`config.mk`:
```
export PLATFORM = asap7
export DESIGN_NAME = pipe_stall_ctrl
export DESIGN_NICKNAME = d
export VERILOG_FILES = /design/src/rtl/pipe_stall_ctrl.sv
export SDC_FILE = /design/constraint.sdc
export NUM_CORES = 1
export LEC_CHECK = 0
export BUFFER_PORTS_ARGS = -buffer_cell BUFx4_ASAP7_75t_R
export CAP_MARGIN = 20
export CORE_ASPECT_RATIO = 1.5
export CORE_MARGIN = 1.5
export CORE_UTILIZATION = 52
export CORNER = BC
export DETAILED_ROUTE_END_ITERATION = 8
export PLACE_DENSITY = 0.77
export SLEW_MARGIN = 20
export SYNTH_ARGS = -nofsm -noshare
export SYNTH_HDL_FRONTEND = slang
export SYNTH_SLANG_ARGS = --single-unit
```
`constraint.sdc`:
```
# times in ps, capacitances in fF
create_clock -name clk -period 440 [get_ports clk]
set_input_delay 88 -clock clk [delete_from_list [all_inputs] [get_ports clk]]
set_output_delay 88 -clock clk [all_outputs]
set_load 3 [all_outputs]
```
`src/rtl/pipe_stall_ctrl.sv`:
```
// Front-end hold sequencer: turns the level RAW hazard request into an exact
// number of PC / IF-ID hold cycles with ID/EX bubbles, plus flush and halt.
module pipe_stall_ctrl #(
    parameter int CNT_W     = 2,
    parameter int MAX_STALL = 3,
    parameter int PERF_W    = 16
) (
    input  logic              clk,
    input  logic              rst,
    input  logic              stall_req,
    input  logic [CNT_W-1:0]  stall_len,
    input  logic              flush_req,
    input  logic              halt_req,
    output logic              pc_wr_en,
    output logic              if_id_wr_en,
    output logic              if_id_flush,
    output logic              id_ex_bubble,
    output logic              stall_active,
    output logic [CNT_W-1:0]  stall_remaining,
    output logic              halted,
    output logic [PERF_W-1:0] stall_cycles
);

    typedef enum logic [1:0] {
        IDLE  = 2'd0,
        STALL = 2'd1,
        HALT  = 2'd2
    } state_t;

    localparam logic [CNT_W-1:0]  MAX_L    = CNT_W'(MAX_STALL);
    localparam logic [CNT_W-1:0]  ONE_L    = CNT_W'(1);
    localparam logic [PERF_W-1:0] PERF_MAX = '1;

    state_t             r_state;
    state_t             w_state_next;
    logic [CNT_W-1:0]   r_cnt;
    logic [CNT_W-1:0]   w_cnt_next;
    logic [CNT_W-1:0]   w_len_eff;
    logic [PERF_W-1:0]  r_stall_cycles;

    assign w_len_eff = (stall_len > MAX_L) ? MAX_L : stall_len;

    always_ff @(posedge clk) begin
        if (!rst) begin
            r_state        <= IDLE;
            r_cnt          <= '0;
            r_stall_cycles <= '0;
        end else begin
            r_state <= w_state_next;
            r_cnt   <= w_cnt_next;
            if (stall_active && (r_stall_cycles != PERF_MAX))
                r_stall_cycles <= r_stall_cycles + 1'b1;
        end
    end

    // r_cnt holds the hold cycles still owed after the cycle that loaded it.
    always_comb begin
        w_state_next    = r_state;
        w_cnt_next      = r_cnt;
        pc_wr_en        = 1'b1;
        if_id_wr_en     = 1'b1;
        if_id_flush     = 1'b0;
        id_ex_bubble    = 1'b0;
        stall_active    = 1'b0;
        stall_remaining = '0;
        halted          = 1'b0;

        case (r_state)
            IDLE: begin
                if (halt_req) begin
                    pc_wr_en     = 1'b0;
                    if_id_wr_en  = 1'b0;
                    id_ex_bubble = 1'b1;
                    w_cnt_next   = '0;
                    w_state_next = HALT;
                end else if (flush_req) begin
                    if_id_flush = 1'b1;
                    w_cnt_next  = '0;
                end else if (stall_req && (w_len_eff != '0)) begin
                    pc_wr_en        = 1'b0;
                    if_id_wr_en     = 1'b0;
                    id_ex_bubble    = 1'b1;
                    stall_active    = 1'b1;
                    stall_remaining = w_len_eff - 1'b1;
                    w_cnt_next      = w_len_eff - 1'b1;
                    w_state_next    = (w_len_eff > ONE_L) ? STALL : IDLE;
                end
            end

            STALL: begin
                if (halt_req) begin
                    pc_wr_en     = 1'b0;
                    if_id_wr_en  = 1'b0;
                    id_ex_bubble = 1'b1;
                    w_cnt_next   = '0;
                    w_state_next = HALT;
                end else if (flush_req) begin
                    // The stalled instruction is being killed; the hold is moot.
                    if_id_flush  = 1'b1;
                    w_cnt_next   = '0;
                    w_state_next = IDLE;
                end else begin
                    pc_wr_en        = 1'b0;
                    if_id_wr_en     = 1'b0;
                    id_ex_bubble    = 1'b1;
                    stall_active    = 1'b1;
                    stall_remaining = r_cnt - 1'b1;
                    w_cnt_next      = r_cnt - 1'b1;
                    if (r_cnt == ONE_L)
                        w_state_next = IDLE;
                end
            end

            HALT: begin
                pc_wr_en     = 1'b0;
                if_id_wr_en  = 1'b0;
                id_ex_bubble = 1'b1;
                halted       = 1'b1;
            end

            default: begin
                w_state_next = IDLE;
                w_cnt_next   = '0;
            end
        endcase

        // Reset forces a safe front end regardless of state.
        if (!rst) begin
            pc_wr_en        = 1'b0;
            if_id_wr_en     = 1'b0;
            if_id_flush     = 1'b1;
            id_ex_bubble    = 1'b1;
            stall_active    = 1'b0;
            stall_remaining = '0;
            halted          = 1'b0;
        end
    end

    assign stall_cycles = r_stall_cycles;

endmodule

```
`asap7_excerpts/config.mk`:
```
# From asap7/config.mk (excerpt)
# A value set with ?= is a default, which the design's own settings replace.
export DONT_USE_CELLS          = *x1p*_ASAP7* *xp*_ASAP7*
export DONT_USE_CELLS          += SDF* ICG*
export IO_PLACER_H             ?= M4
export IO_PLACER_V             ?= M5
export PLACE_DENSITY ?= 0.60
export MIN_ROUTING_LAYER       ?= M2
export MIN_CLK_ROUTING_LAYER   ?= M4
export MAX_ROUTING_LAYER       ?= M7
```
`asap7_excerpts/tech.lef`:
```
# From asap7/lef/asap7_tech_1x_201209.lef (excerpt)
LAYER M1
  TYPE ROUTING ;
  DIRECTION VERTICAL ;
  PITCH 0.036 ;
  WIDTH 0.018 ;
END M1
LAYER M2
  TYPE ROUTING ;
  DIRECTION HORIZONTAL ;
  WIDTH 0.018 ;
  PITCH 0.045 0.036 ;
END M2
LAYER M3
  TYPE ROUTING ;
  DIRECTION VERTICAL ;
  PITCH 0.036 ;
  WIDTH 0.018 ;
END M3
LAYER M4
  TYPE ROUTING ;
  DIRECTION HORIZONTAL ;
  PITCH 0.048 ;
  WIDTH 0.024 ;
END M4
LAYER M5
  TYPE ROUTING ;
  DIRECTION VERTICAL ;
  PITCH 0.048 ;
  WIDTH 0.024 ;
END M5
LAYER M6
  TYPE ROUTING ;
  DIRECTION HORIZONTAL ;
  PITCH 0.064 ;
  WIDTH 0.032 ;
END M6
LAYER M7
  TYPE ROUTING ;
  DIRECTION VERTICAL ;
  PITCH 0.064 ;
  WIDTH 0.032 ;
  TYPE ROUTING ;
  DIRECTION VERTICAL ;
END M7
# From asap7/lef/asap7sc7p5t_28_R_1x_220121a.lef (excerpt)
SITE asap7sc7p5t
  CLASS CORE ;
  SIZE 0.054 BY 0.270 ;
END asap7sc7p5t
```
`asap7_excerpts/setRC.tcl`:
```
# From asap7/setRC.tcl (excerpt)
# Resistance in kohm and capacitance in fF, per um of wire. Final timing uses extracted values instead.
set_layer_rc -layer M2 -resistance 4.62311E-02 -capacitance 1.84542E-01
set_layer_rc -layer M3 -resistance 3.63251E-02 -capacitance 1.53955E-01
set_layer_rc -layer M4 -resistance 2.03083E-02 -capacitance 1.89434E-01
set_layer_rc -layer M5 -resistance 1.93005E-02 -capacitance 1.71593E-01
set_layer_rc -layer M6 -resistance 1.18619E-02 -capacitance 1.76146E-01
set_layer_rc -layer M7 -resistance 1.25311E-02 -capacitance 1.47030E-01
set_wire_rc -signal -resistance 3.23151E-02 -capacitance 1.73323E-01
set_wire_rc -clock -resistance 5.13971E-02 -capacitance 1.44549E-01
```
`asap7_excerpts/cells.lib`:
```
/* An excerpt, not the whole library; the values are those that the flow read. It holds, for a
   selection of cell families, the type with the most instances after synthesis of run 1. Some cells
   of the worst setup path after synthesis of run 1 are included. Some of that path's arcs have
   their delay table, with only the index points near the path's slews and loads. Further tables are
   examples, with their first few index points only. All files have the units and conditions of the
   first. Other cells, attributes and tables are omitted. */
/* asap7/lib/NLDM/asap7sc7p5t_INVBUF_RVT_FF_nldm_220122.lib.gz */
library (asap7sc7p5t_INVBUF_RVT_FF_nldm_211120) {
  delay_model : table_lookup;
  capacitive_load_unit (1,ff);
  leakage_power_unit : "1pW";
  time_unit : "1ps";
  voltage_unit : "1V";
  input_threshold_pct_fall : 50;
  input_threshold_pct_rise : 50;
  nom_temperature : 0;
  nom_voltage : 0.77;
  output_threshold_pct_fall : 50;
  output_threshold_pct_rise : 50;
  slew_lower_threshold_pct_fall : 10;
  slew_lower_threshold_pct_rise : 10;
  slew_upper_threshold_pct_fall : 90;
  slew_upper_threshold_pct_rise : 90;
  operating_conditions (PVT_0P77V_0C) {
    process : 1;
    temperature : 0;
    voltage : 0.77;
  }
  lu_table_template (delay_template_7x7_x1) {
    variable_1 : input_net_transition;
    variable_2 : total_output_net_capacitance;
  }
  cell (BUFx2_ASAP7_75t_R) {
    area : 0.0729;
    pin (Y) {
      direction : output;
      function : "A";
      timing () {
        related_pin : "A";
        timing_sense : positive_unate;
        timing_type : combinational;
        cell_fall (delay_template_7x7_x1) {
          index_1 ("20, 40");
          index_2 ("2.88, 5.76");
          values ( \
            "20.3794, 24.1683", \
            "25.2633, 29.1814" \
          );
        }
      }
    }
    pin (A) {
      direction : input;
      capacitance : 0.577042;
    }
  }
  cell (INVx1_ASAP7_75t_R) {
    area : 0.04374;
    leakage_power () {
      value : 32.6162;
    }
    pin (Y) {
      direction : output;
      function : "!A";
      timing () {
        related_pin : "A";
        timing_sense : negative_unate;
        timing_type : combinational;
        cell_fall (delay_template_7x7_x1) {
          index_1 ("20, 40");
          index_2 ("2.88, 5.76");
          values ( \
            "14.3589, 21.2492", \
            "18.6943, 27.2499" \
          );
        }
      }
    }
    pin (A) {
      direction : input;
      capacitance : 0.683716;
    }
  }
}
/* asap7/lib/NLDM/asap7sc7p5t_OA_RVT_FF_nldm_211120.lib.gz */
library (asap7sc7p5t_OA_RVT_FF_nldm_211120) {
  cell (OAI21x1_ASAP7_75t_R) {
    area : 0.11664;
    leakage_power () {
      value : 91.5746;
    }
    pin (Y) {
      direction : output;
      function : "(!A1 * !A2) + (!B)";
    }
    pin (A1) {
      direction : input;
      capacitance : 1.23921;
    }
    pin (A2) {
      direction : input;
      capacitance : 1.07892;
    }
    pin (B) {
      direction : input;
      capacitance : 1.37889;
    }
  }
}
/* asap7/lib/NLDM/asap7sc7p5t_SIMPLE_RVT_FF_nldm_211120.lib.gz */
library (asap7sc7p5t_SIMPLE_RVT_FF_nldm_250407) {
  lu_table_template (delay_template_7x7) {
    variable_1 : input_net_transition;
    variable_2 : total_output_net_capacitance;
  }
  cell (AND2x2_ASAP7_75t_R) {
    area : 0.08748;
    pin (Y) {
      direction : output;
      function : "(A * B)";
      timing () {
        related_pin : "B";
        timing_sense : positive_unate;
        timing_type : combinational;
        cell_fall (delay_template_7x7) {
          index_1 ("10, 20");
          index_2 ("1.44, 2.88, 5.76");
          values ( \
            "15.5715, 17.8149, 21.6388", \
            "18.7696, 20.9977, 24.8384" \
          );
        }
      }
    }
    pin (A) {
      direction : input;
      capacitance : 0.565527;
    }
    pin (B) {
      direction : input;
      capacitance : 0.577011;
    }
  }
  cell (NAND2x1_ASAP7_75t_R) {
    area : 0.08748;
    pin (Y) {
      direction : output;
      function : "(!A) + (!B)";
      timing () {
        related_pin : "B";
        timing_sense : negative_unate;
        timing_type : combinational;
        cell_rise (delay_template_7x7) {
          index_1 ("5, 10");
          index_2 ("2.88, 5.76, 11.52");
          values ( \
            "12.2772, 19.9626, 35.14", \
            "13.8902, 21.6295, 36.8554" \
          );
        }
      }
    }
    pin (A) {
      direction : input;
      capacitance : 1.07898;
    }
    pin (B) {
      direction : input;
      capacitance : 1.08055;
    }
  }
}
/* asap7/lib/NLDM/asap7sc7p5t_SEQ_RVT_FF_nldm_220123.lib */
library (asap7sc7p5t_SEQ_RVT_FF_nldm_220123) {
  power_lut_template (passive_power_template_7x1) {
    variable_1 : input_transition_time;
  }
  cell (DFFHQNx1_ASAP7_75t_R) {
    area : 0.2916;
    leakage_power () {
      value : 150.698;
    }
    pin (QN) {
      direction : output;
      function : "IQN";
    }
    pin (CLK) {
      direction : input;
      capacitance : 0.52201;
      internal_power () {
        when : "(!D * !QN)";
        fall_power (passive_power_template_7x1) {
          index_1 ("5, 10, 20");
          values ( \
            "0.729938, 0.724046, 0.718802" \
          );
        }
      }
    }
    pin (D) {
      direction : input;
      capacitance : 0.62135;
    }
    ff (IQN,IQNN) {
      clocked_on : "CLK";
      next_state : "!D";
    }
  }
}
```
## Yosys cells after proc, flatten, opt, wreduce, memory -nomap -nowiden

Index checks and enable logic that the tools add are counted.

| cells by class | value |
|---|---|
| muxes and demuxes | 41 |
| reductions and logical operators | 7 |
| add/sub/neg operators | 3 |
| eq/ne operators | 8 |
| bitwise operators | 1 |
| order comparisons | 1 |

Operators with widths:

| cell | number |
|---|---|
| $mux 2 | 15 |
| $mux 1 | 20 |
| $add 16x1->16 const B | 1 |
| $ne 16x16->1 const B | 1 |
| $pmux 2 s3 | 2 |
| $ne 4x4->1 const B | 2 |
| $ne 3x3->1 const B | 2 |
| $pmux 1 s3 | 2 |
| $eq 2x1->1 const B | 2 |
| $pmux 2 s2 | 1 |
| $reduce_and 4->1 | 1 |
| $sub 2x1->2 const B | 2 |
| $eq 2x2->1 const B | 1 |
| $gt 2x1->1 const B | 1 |
| $logic_and 1x1->1 | 2 |
| $logic_not 2->1 | 1 |
| $pmux 1 s2 | 1 |
| $reduce_and 2->1 | 1 |
| $reduce_bool 2->1 | 1 |
| $reduce_or 2->1 | 1 |
| $not 1->1 | 1 |

| word-level totals | value |
|---|---|
| logic and storage cells | 64 |
| output and inout port bits | 24 |
| input port bits | 7 |
| register bits | 20 |

## Longest topological paths before layout

Gate-level depths: netlist of run 1.

| depth | value |
|---|---|
| depth after elaboration | 8 |
| gate-level depth with buffers | 7 |

## Worst setup path after synthesis of run 1

OpenSTA, ideal clock, no wires.

| path | value |
|---|---|
| path type | input port to output port |
| start point | input port stall_len[0] |
| end point | output port pc_wr_en |
| slack | 149.2 ps |
| stages | 7 |
| path buffers | 1 |
| arrival time | 202.8 ps |
| path through | OAI21x1 AND2x2 OA21x2 AO21x1 NAND2x1 INVx1 BUFx2 |

| between the ends | value |
|---|---|
| longest elaborated chain between the ends | 7 |

RTL lines:

| element | line | RTL |
|---|---|---|
| start: declaration | 11 | `input logic [CNT_W-1:0] stall_len,` |
| $reduce_bool 2->1 | 79 | `end else if (stall_req && (w_len_eff != '0)) begin` |
| $logic_and 1x1->1 | 79 |  |
| $mux 1 (3 in series) | n/a |  |
| $pmux 1 s3 | n/a |  |
| $mux 1 | n/a |  |
| end: declaration | 14 | `output logic pc_wr_en,` |

No other way between the ends.

## Worst setup path in the final report of run 1

| path | value |
|---|---|
| start point | input port stall_len[0] |
| end point | output port if_id_wr_en |

| between the ends | value |
|---|---|
| longest elaborated chain between the ends | 7 |

RTL lines:

| element | line | RTL |
|---|---|---|
| $reduce_bool 2->1 | 79 |  |
| $logic_and 1x1->1 | 79 |  |
| $mux 1 | 79 |  |
| $mux 1 | 76 | `end else if (flush_req) begin` |
| $mux 1 | 70 | `if (halt_req) begin` |
| $pmux 1 s3 | 68 | `case (r_state)` |
| $mux 1 | 128 | `if (!rst) begin` |
| end: declaration | 15 | `output logic if_id_wr_en,` |

No other way between the ends.

## Use of the excerpt's cells after synthesis of run 1

Cells by type:

| library cell | number | area of all instances (um^2) |
|---|---|---|
| INVx1 | 23 | 1.006 |
| DFFHQNx1 | 20 | 5.832 |
| OAI21x1 | 12 | 1.400 |
| AND2x2 | 6 | 0.525 |
| NAND2x1 | 4 | 0.350 |
| BUFx2 | 3 | 0.219 |
| other types (23) | 69 | 7.421 |
| all cells | 137 | 16.752 |

## Slew, load and delay along the worst setup path after synthesis of run 1

OpenSTA, ideal clock, no wires.

| start of the path | value |
|---|---|
| path type | input port to output port |
| input arrival | 88.0 ps |

Arcs:

| library cell | arc | edges | input slew (ps) | load (fF) | arc delay (ps) | output arrival (ps) |
|---|---|---|---|---|---|---|
| OAI21x1 | A2 to Y | rise to fall | 0.0 | 1.50 | 6.8 | 94.8 |
| AND2x2 | B to Y | fall to fall | 10.7 | 3.57 | 18.9 | 113.7 |
| OA21x2 | A2 to Y | fall to fall | 12.8 | 0.63 | 17.8 | 131.5 |
| AO21x1 | B to Y | fall to fall | 6.2 | 1.08 | 16.3 | 147.8 |
| NAND2x1 | B to Y | fall to rise | 9.1 | 3.68 | 15.8 | 163.6 |
| INVx1 | A to Y | rise to fall | 28.0 | 3.58 | 17.9 | 181.5 |
| BUFx2 | A to Y | fall to fall | 23.2 | 3.00 | 21.3 | 202.8 |

| end of the path | value |
|---|---|
| arrival time | 202.8 ps |
| data required time | 352.0 ps |
| slack | 149.2 ps |

==> results of run 1 <==
Yosys cell counts:
cell type	count	area (um2)
OR4x2	2	0.233
NAND2x1	4	0.350
OR3x4	2	0.262
BUFx2	3	0.219
OR4x1	3	0.306
OA211x2	8	0.933
AO221x1	2	0.292
AND3x1	8	0.700
AO32x1	3	0.350
OR2x4	2	0.233
AND4x1	2	0.204
AO21x1	5	0.437
INVx1	23	1.01
OR3x1	6	0.525
DFFHQNx1	20	5.83
OR5x2	1	0.131
INVx2	1	0.0583
OR3x2	1	0.102
AOI21x1	2	0.233
OA21x2	3	0.306
BUFx6f	2	0.292
OAI22x1	1	0.146
AND2x2	6	0.525
OR5x1	1	0.117
NOR2x1	4	0.350
XNOR2x2	4	0.642
OR2x2	5	0.437
AO22x1	1	0.131
OAI21x1	12	1.40
sequential cells by signal, indices dropped and copies added (netlist names):
register,count
r_cnt,2
r_state,2
stall_cycles,16
through the flow:
stage	hold slack, ps	util [%]	power (mW)	std cells	setup slack [ps]
after floorplan	40.8	-	0.0893	137	149
after global placement	42.9	67.0	0.0950	212	142
after detailed placement	43.3	67.0	0.0951	212	142
after CTS	43.9	68.1	0.129	216	141
after global routing	45.7	68.1	0.132	216	135
final	44.0	68.1	0.129	216	141
final cells by class:
class                           count  area [um2]  area share [%]
Inverter                           24        1.06            5.04
Sequential cell                    20        5.83            27.6
Tap cell                           50        1.46            6.91
Multi-Input combinational cell     88        9.35            44.3
Clock buffer                        4       0.335            1.59
Timing Repair Buffer               30        3.06            14.5
worst max-delay path by stage:
| stage | to | slack, ps | cells after the start |
|---|---|---|---|
| final | if_id_wr_en | 141 | 8 |
| after global routing | if_id_wr_en | 135 | 8 |
| after CTS | if_id_wr_en | 141 | 8 |
| after detailed placement | if_id_wr_en | 142 | 8 |
| after global placement | pc_wr_en | 142 | 8 |
| after floorplan | pc_wr_en | 149 | 7 |
metal layers:
metal | GRT usage (%) | vias up
M1 | - | 533
M2 | 10.8 | 679
M3 | 10.7 | 68
M4 | 2.24 | 21
M5 | 2.37 | 0
M6 | 0 | 0
M7 | 0 | -
report_power, final:
part           internal [mW]  switching, mW
clock network         0.0147         0.0219
logic                 0.0108         0.0102
registers             0.0697        0.00173
total                 0.0952         0.0339
cells by family (layout without fill, tap and decap cells):
group,after synthesis,count (layout),synth area share [%]
xor+xnor,4,4,3.83
compound gates,37,37,25.2
buf+inv,29,58,9.40
flops,20,20,34.8
simple gates,47,47,26.7
==> run metrics, run 1 <==
worst path cell trace=BUFx4 -> OAI21x1 -> AND2x2 -> OA21x2 -> AO21x1 -> NAND2x1 -> INVx1 -> BUFx4; M3 Routed Length=157 um; Slew @ Worst Pin=109 ps; total gr overflow=0; Via density=6.02; fraction of layout cells with a size suffix above 1=41.6%; first drt pass iteration count=2; CP max stage delay=21 ps; Hold Path Cell Cnt=1; max-slew violations=0; drt drc=0; Fin Clk Skew=3.17 ps; Placeable Area=31.0 um2; FF-to-FF setup slack=208 ps; CTS H-tree depth=1; critical path's top delay family=buffers and inverters; CTS Buf Count=3; Ys Warns=1; worst setup path startpoint=stall_len[0]; endpoints failing setup=0; diode count=0; ANT nets after route=0; M2 Routed Length=110 um; R2R depth=5; chip width=7.63 um; Synth Area per Inst=0.122 um2; post-cts repair resize count=0; Hold EP=stall_cycles[15]; Final Cell Area=21.1 um2; DIE AREA=76.0 um2; Worst Path Class, Setup=input pin to primary output; nets@finish=174; Max clock buf depth=2; CTS tree=done; FILL cells=177; placed cell area=20.8 um2; M4 WL=29 um; Final HPWL DP=253 um; placer's final routability congestion estimate=0.510; # IOs=31; initial DRC count=40; Layout area overhead=25.9%; starting density of the core=54.1%; Total GRT Usage=5.38%; clock-pin slew on the worst setup and hold paths=25 ps; clock sinks=20; largest fanout on the critical path=5; CP required=352 ps; Period minus WS final=299 ps; worst skew pair latency=35 ps; setup TNS=0 ps; vias post-DR=1301; Post-Syn Nets=144; Die Y=9.95 um; commonest non-fill, non-tap cells in the layout=30 x BUFx4, 23 x INVx1, 20 x DFFHQNx1, 12 x OAI21x1; reg2reg end=stall_cycles[0]; RR Startpoint=stall_cycles[1]; commonest non-fill, non-tap cell in the layout=BUFx4; post-DR wirelength/cell=1.46 um; slew margin rel.=66.1%; vias in the first global route=1242; register bit total from synthesis=20; final WL=315 um; synthesized cell area=16.8 um2; LEAKAGE=13.7 nW; Cell Rows=25; Post-CTS Hold Fix Bufs=0; Slowest cell on crit path=BUFx4; top sig layer=M5; VDD IR-drop max=2.86 mV; Highest Clock Rate=3340 MHz; port bufs=30; hold wc startpoint=stall_cycles[15]; CTS root buf=BUFx2; min-delay worst type=flip-flop to flip-flop; CP arrival=211 ps; CP Capture Type=primary output; largest net degree at the start of global routing=23; power per cell area=6120 mW/mm2; Post-Syn Instances=137; maxcap violations=0; post-CTS setup buffers=0; RSZ-0062 raised after global routing=false; first-pass GRT wire length=545 um; status=finished clean; crit share post-route=68.0%; register area share after synthesis=34.8%; worst path bufs/invs=3; Worst path most repeated cell=BUFx4; hold violation count in the final report=0; Startpoint Class=input pin; Netlist cell types=29
Note: power is estimated with default switching activity, not from simulation.
==> inputs of run 2 (changes only) <==
Settings changed: ABC_AREA set to 1, PLACE_DENSITY 0.77 to 0.75.
Clock period 440 ps to 290 ps, I/O delays scaled along.
==> run metrics, run 2 <==
min-delay worst type=flip-flop to flip-flop (unchanged); post-DR wirelength/cell=1.51 um (was 1.46 um); placed cell count=267 (was 212); most common cell in the netlist=INVx1 (unchanged); clock sinks=20 (unchanged); Cell Rows=29 (was 25); combinational share of power=19.6% (was 16.3%); CP required=232 ps (was 352 ps); Cell Count, Final, Fillers Out=271 (was 216); area of the multi-input gates=14.3 um2 (was 9.35 um2); max-slew violations=0 (unchanged); Highest Clock Rate=3550 MHz; CTS root buf=BUFx2 (unchanged); register bit total from synthesis=20 (unchanged); Worst Path Class, Setup=flip-flop to primary output (was input pin to primary output); largest fanout on the critical path=7 (was 5); Layout area overhead=20.6% (was 25.9%); critical path's top delay family=simple AND/OR/NAND/NOR gates (was buffers and inverters); Post-Syn Nets=190 (was 144); synth cell count leaders=28 x INVx1, 20 x DFFHQNx1, 20 x NOR2x1 (was 23 x INVx1, 20 x DFFHQNx1, 12 x OAI21x1); worst setup path startpoint=r_state[1] (was stall_len[0]); RSZ-0062 raised after global routing=false (unchanged); CP Capture Type=primary output (unchanged); R2R depth=8 (was 5); first drt pass iteration count=3 (was 2); Seq. cell area=5.83 um2 (unchanged); ranking of synthesized cells by area=DFFHQNx1 26%, OAI21x1 9.4%, NOR2x1 7.8% (was DFFHQNx1 35%, OAI21x1 8.4%, INVx1 6.0%); RR Startpoint=stall_cycles[0] (was stall_cycles[1]); Main synth FF type=DFFHQNx1 (unchanged); worst path bufs/invs=2 (was 3); setup TNS=0 ps (unchanged); post-cts repair resize count=0 (unchanged); Fin Clk Skew=2.85 ps (was 3.17 ps); chip width=8.35 um (was 7.63 um); # IOs=31 (unchanged); VDD IR-drop max=2.94 mV (was 2.86 mV); status=finished clean (unchanged); placer's final routability congestion estimate=0.512 (was 0.510); largest net degree at the start of global routing=16 (was 23); CTS tree=done (unchanged); worst skew pair latency=35 ps (about the same); Core Util, Final=65.0% (was 68.1%); nets@finish=221 (was 174); Total GRT Usage=5.90% (was 5.38%); M4 WL=30 um (was 29 um); FILL cells=252 (was 177); total gr overflow=0 (unchanged); Hold EP=r_cnt[1] (was stall_cycles[15]); Pint=0.146 mW (was 0.0952 mW); first-pass GRT wire length=709 um (was 545 um); clock power share=27.6% (was 28.4%); FF-to-FF setup slack=63 ps (was 208 ps); clock-pin slew on the worst setup and hold paths=27 ps (was 25 ps); power per cell area=7670 mW/mm2 (was 6120 mW/mm2); initial DRC count=11 (was 40); diode count=0 (unchanged); final WL=409 um (was 315 um); CTS H-tree depth=1 (unchanged); PnR worst setup slack=8.22 ps (was 141 ps); LEAKAGE=16.8 nW (was 13.7 nW); M2 Routed Length=127 um (was 110 um); Via density=5.68 (was 6.02); post-CTS setup buffers=0 (unchanged); Startpoint Class=flip-flop (was input pin); synthesized cell area=22.3 um2 (was 16.8 um2); port bufs=30 (unchanged); Slowest cell on crit path=DFFHQNx1 (was BUFx4); reg2reg end=stall_cycles[2] (was stall_cycles[0]); commonest non-fill, non-tap cells in the layout=30 x BUFx4, 28 x INVx1, 20 x NOR2x1, 20 x DFFHQNx1, 18 x OAI21x1 (was 30 x BUFx4, 23 x INVx1, 20 x DFFHQNx1, 12 x OAI21x1); worst path cell trace=NAND3x1 -> NOR2x1 -> AO21x1 -> INVx1 -> AND4x1 -> BUFx4 (was BUFx4 -> OAI21x1 -> AND2x2 -> OA21x2 -> AO21x1 -> NAND2x1 -> INVx1 -> BUFx4); DIE AREA=92.1 um2 (was 76.0 um2); Synth Area per Inst=0.122 um2 (about the same); crit share post-route=97.2%; M3 Routed Length=238 um (was 157 um); maxcap violations=0 (unchanged); Max clock buf depth=2 (unchanged); register area share after synthesis=26.1% (was 34.8%); post-synth top area share=26.1% (was 34.8%); slew margin rel.=75.0% (was 66.1%); Seq pwr share=52.8% (was 55.3%); drt drc=0 (unchanged); hold wc startpoint=r_cnt[1] (was stall_cycles[15]); fraction of layout cells with a size suffix above 1=37.1% (was 41.6%); Ys Warns=1 (unchanged); Die Y=11.0 um (was 9.95 um); Period minus WS final=282 ps; Hold Path Cell Cnt=2 (was 1); vias post-DR=1538 (was 1301); Net Switching=0.0602 mW (was 0.0339 mW); Netlist cell types=27 (was 29); post-synth top area cell=DFFHQNx1 (unchanged); DP Worst Slack=29.0 ps (was 142 ps); CTS Buf Count=3 (unchanged); Placeable Area=41.4 um2 (was 31.0 um2); Largest register FFs=16 (unchanged); Post-CTS Hold Fix Bufs=0 (unchanged); Final HPWL DP=345 um (was 253 um); CP max stage delay=62 ps (was 21 ps); switch share=29.1% (was 26.2%); Async SR Flop Fraction=0% (unchanged); commonest non-fill, non-tap cell in the layout=BUFx4 (unchanged); vias in the first global route=1616 (was 1242); starting density of the core=53.9% (was 54.1%); ANT nets after route=0 (unchanged); Slew @ Worst Pin=80.2 ps (was 109 ps); endpoints failing setup=0 (unchanged); hold violation count in the final report=0 (unchanged); Post-Syn Instances=183 (was 137); CP arrival=224 ps (was 211 ps)
## run 2: cell count changes in the layout (fill, tap and decap cells not counted), moves of 6 or more
cell     delta
AOI21x1    +12
OR3x1       -6
NOR2x1     +16
NAND2x1    +13
XOR2x2      +9
OAI21x1     +6
NAND2x2    +10
## run 2: area by class of cell
cell class | count | share of cell area, %
repair buffers | 34 | 12.7
flip-flops and latches | 20 | 21.7
clock buffers | 4 | 1.25
inverters | 30 | 5.04
well taps | 58 | 6.28
multi-input cells | 125 | 53.1
## run 2: worst reg2reg max path: stages, from the launching register on
cell	delay [ps]
DFFHQNx1	58
NOR2x2	22
NAND2x2	21
NOR2x2	22
NAND3x2	19
NOR2x2	13
NOR2x2	37
NAND2x1	16
AOI21x1	11
## run 2: how the worst max path moves through the flow
stage                                     to  slack (ps)  depth (start not counted)
after global routing      stall_remaining[1]           1                          8
after floorplan           stall_remaining[0]          58                          6
after detailed placement  stall_remaining[0]          29                          8
after global placement    stall_remaining[0]          34                          8
after CTS                 stall_remaining[0]           9                          6
final                     stall_remaining[0]           8                          6
## run 2: layer usage
| metal | GRT usage, % | part of all wire (%) |
|---|---|---|
| M2 | 9.81 | 31 |
| M3 | 13.9 | 58 |
| M4 | 2.25 | 7.3 |
| M5 | 2.10 | 3.2 |
| M6 | 0 | 0 |
| M7 | 0 | 0 |
## run 2: power by group through the flow
stage               sequential, mW  clock, mW  combinational [mW]
floorplan                    0.112          0              0.0308
global placement             0.113          0              0.0397
detailed placement           0.113          0              0.0403
CTS                          0.109     0.0573              0.0404
global route                 0.109     0.0603              0.0419
finish                       0.109     0.0570              0.0404
## run 2: cells by family (layout without fill, tap and decap cells)
kind of cell,after synthesis,after routing,synth area share [%]
DFF,20,20,26.1
and+or+nand+nor,66,66,32.2
AOI/OAI and AO/OA,49,49,24.7
xor gates and xnor gates,10,10,7.18
buffers and inverters,38,68,9.86
## run 2: stage by stage
| stage | cell area (um2) | power [mW] | hold WS, ps |
|---|---|---|---|
| after floorplan | 22.3 | 0.143 | 44.1 |
| after global placement | 26.6 | 0.153 | 47.6 |
| after detailed placement | 26.6 | 0.154 | 46.6 |
| after CTS | 26.9 | 0.207 | 46.6 |
| after global routing | 26.9 | 0.212 | 47.5 |
| final | 26.9 | 0.207 | 47.2 |
==> inputs of run 3 (changes only) <==
Settings changed: CORE_UTILIZATION 52 to 55, PLACE_DENSITY 0.75 to 0.79.
==> run metrics, run 3 (synthesis results as in run 2) <==
Fin Clk Skew=3.44 ps (was 2.85 ps); worst path bufs/invs=2 (unchanged); CP arrival=220 ps (was 224 ps); CTS Buf Count=3 (unchanged); RSZ-0062 raised after global routing=false (unchanged); starting density of the core=57.0% (was 53.9%); worst path cell trace=NAND3x1 -> NOR2x1 -> AO21x1 -> INVx1 -> AND4x1 -> BUFx4 (unchanged); post-DR wirelength/cell=1.44 um (was 1.51 um); LEAKAGE=16.9 nW (was 16.8 nW); fraction of layout cells with a size suffix above 1=37.4% (was 37.1%); total gr overflow=0 (unchanged); worst skew pair latency=36 ps (was 35 ps); Power, Total=0.201 mW (was 0.207 mW); critical path's top delay family=simple AND/OR/NAND/NOR gates (unchanged); first-pass GRT wire length=662 um (was 709 um); largest fanout on the critical path=7 (unchanged); placer's final routability congestion estimate=0.514 (was 0.512); # IOs=31 (unchanged); vias post-DR=1520 (was 1538); FILL cells=217 (was 252); clock sinks=20 (unchanged); CP required=232 ps (about the same); Worst Path Class, Setup=flip-flop to primary output (unchanged); Slowest cell on crit path=DFFHQNx1 (unchanged); post-CTS setup buffers=0 (unchanged); area of the multi-input gates=14.3 um2 (unchanged); nets@finish=222 (was 221); VDD IR-drop max=2.66 mV (was 2.94 mV); Layout area overhead=20.5% (was 20.6%); worst setup path startpoint=r_state[1] (unchanged); ANT nets after route=0 (unchanged); status=finished clean (unchanged); max-slew violations=0 (unchanged); Largest register FFs=16 (unchanged); diode count=0 (unchanged); Highest Clock Rate=3600 MHz (was 3550 MHz); slew margin rel.=74.9% (was 75.0%); CTS tree=done (unchanged); maxcap violations=0 (unchanged); Total GRT Usage=5.69% (was 5.90%); CP max stage delay=61 ps (was 62 ps); port bufs=30 (unchanged); FF-to-FF setup slack=64 ps (was 63 ps); clock-pin slew on the worst setup and hold paths=28 ps (was 27 ps); vias in the first global route=1597 (was 1616); placed cell area=26.6 um2 (about the same); drt drc=0 (unchanged); min-delay worst type=flip-flop to flip-flop (unchanged); Startpoint Class=flip-flop (unchanged); CTS H-tree depth=1 (unchanged); final WL=388 um (was 409 um); crit share post-route=95.9% (was 97.2%); hold wc startpoint=r_cnt[1] (unchanged); Slew @ Worst Pin=80.4 ps (was 80.2 ps); largest net degree at the start of global routing=15 (was 16); Via density=5.63 (was 5.68); R2R depth=8 (unchanged); Max clock buf depth=2 (unchanged); DIE AREA=88.6 um2 (was 92.1 um2); Post-CTS Hold Fix Bufs=0 (unchanged); endpoints failing setup=0 (unchanged); Final Cell Area=26.9 um2 (about the same); commonest non-fill, non-tap cell in the layout=BUFx4 (unchanged); Final HPWL DP=327 um (was 345 um); critical path depth=6 (unchanged); post-cts repair resize count=0 (unchanged); commonest non-fill, non-tap cells in the layout=30 x BUFx4, 28 x INVx1, 20 x NOR2x1, 20 x DFFHQNx1, 18 x OAI21x1 (unchanged); power per cell area=7460 mW/mm2 (was 7670 mW/mm2); Period minus WS final=278 ps (was 282 ps); reg2reg end=stall_cycles[2] (unchanged); chip width=8.20 um (was 8.35 um); setup TNS=0 ps (unchanged); Die Y=10.8 um (was 11.0 um); Seq. cell area=5.83 um2 (unchanged); first drt pass iteration count=2 (was 3); CP Capture Type=primary output (unchanged); CTS root buf=BUFx2 (unchanged); initial DRC count=9 (was 11); Cell Rows=28 (was 29); Worst Setup EP=stall_remaining[0] (unchanged); Placeable Area=39.2 um2 (was 41.4 um2); hold violation count in the final report=0 (unchanged); RR Startpoint=stall_cycles[0] (unchanged)
-- run 3: final cells by class --
cell class | instances | area share [%]
Timing Repair Buffer | 35 | 13.0
Clock inverter | 1 | 0.271
Sequential cell | 20 | 21.7
Tap cell | 56 | 6.07
Multi-Input combinational cell | 125 | 53.1
Inverter | 30 | 5.04
Clock buffer | 3 | 0.813
-- run 3: stage by stage --
stage	worst slack (ps)	util [%]	hold slack [ps]	std cells
finish	11.9	68.7	47.1	270
global placement	33.6	67.9	46.8	266
floorplan	57.6	-	44.1	183
global route	3.63	68.7	47.6	270
CTS	11.1	68.7	46.3	270
detailed placement	30.8	67.9	46.2	266
-- run 3: worst min-delay path by stage --
| stage | slack [ps] | end | cells after the start |
|---|---|---|---|
| floorplan | 44 | r_cnt[1] | 2 |
| global placement | 47 | r_cnt[1] | 2 |
| detailed placement | 46 | r_cnt[1] | 2 |
| CTS | 46 | stall_cycles[14] | 3 |
| global route | 48 | stall_cycles[14] | 3 |
| finish | 47 | r_cnt[1] | 2 |
-- run 3: routing by layer --
metal	part of all wire (%)	global-route usage (%)	routed length [um]	vias to the layer above
M7	0	0	0	-
M6	0	0	0	0
M5	3.1	1.89	12	0
M4	7.7	2.63	30	17
M3	57	13.6	223	51
M2	31	9.13	122	814
M1	-	-	-	638
-- run 3: worst reg2reg max path, delay by kind of cell (launching register included) --
family | cells | stage delay (ps)
AOI/OAI and AO/OA | 1 | 11
DFF | 1 | 58
and+or+nand+nor | 7 | 149
-- run 3: power breakdown --
part           total [mW]  switching (mW)  internal [mW]
logic              0.0401          0.0220         0.0182
clock network      0.0515          0.0355         0.0161
registers           0.109         0.00315          0.106
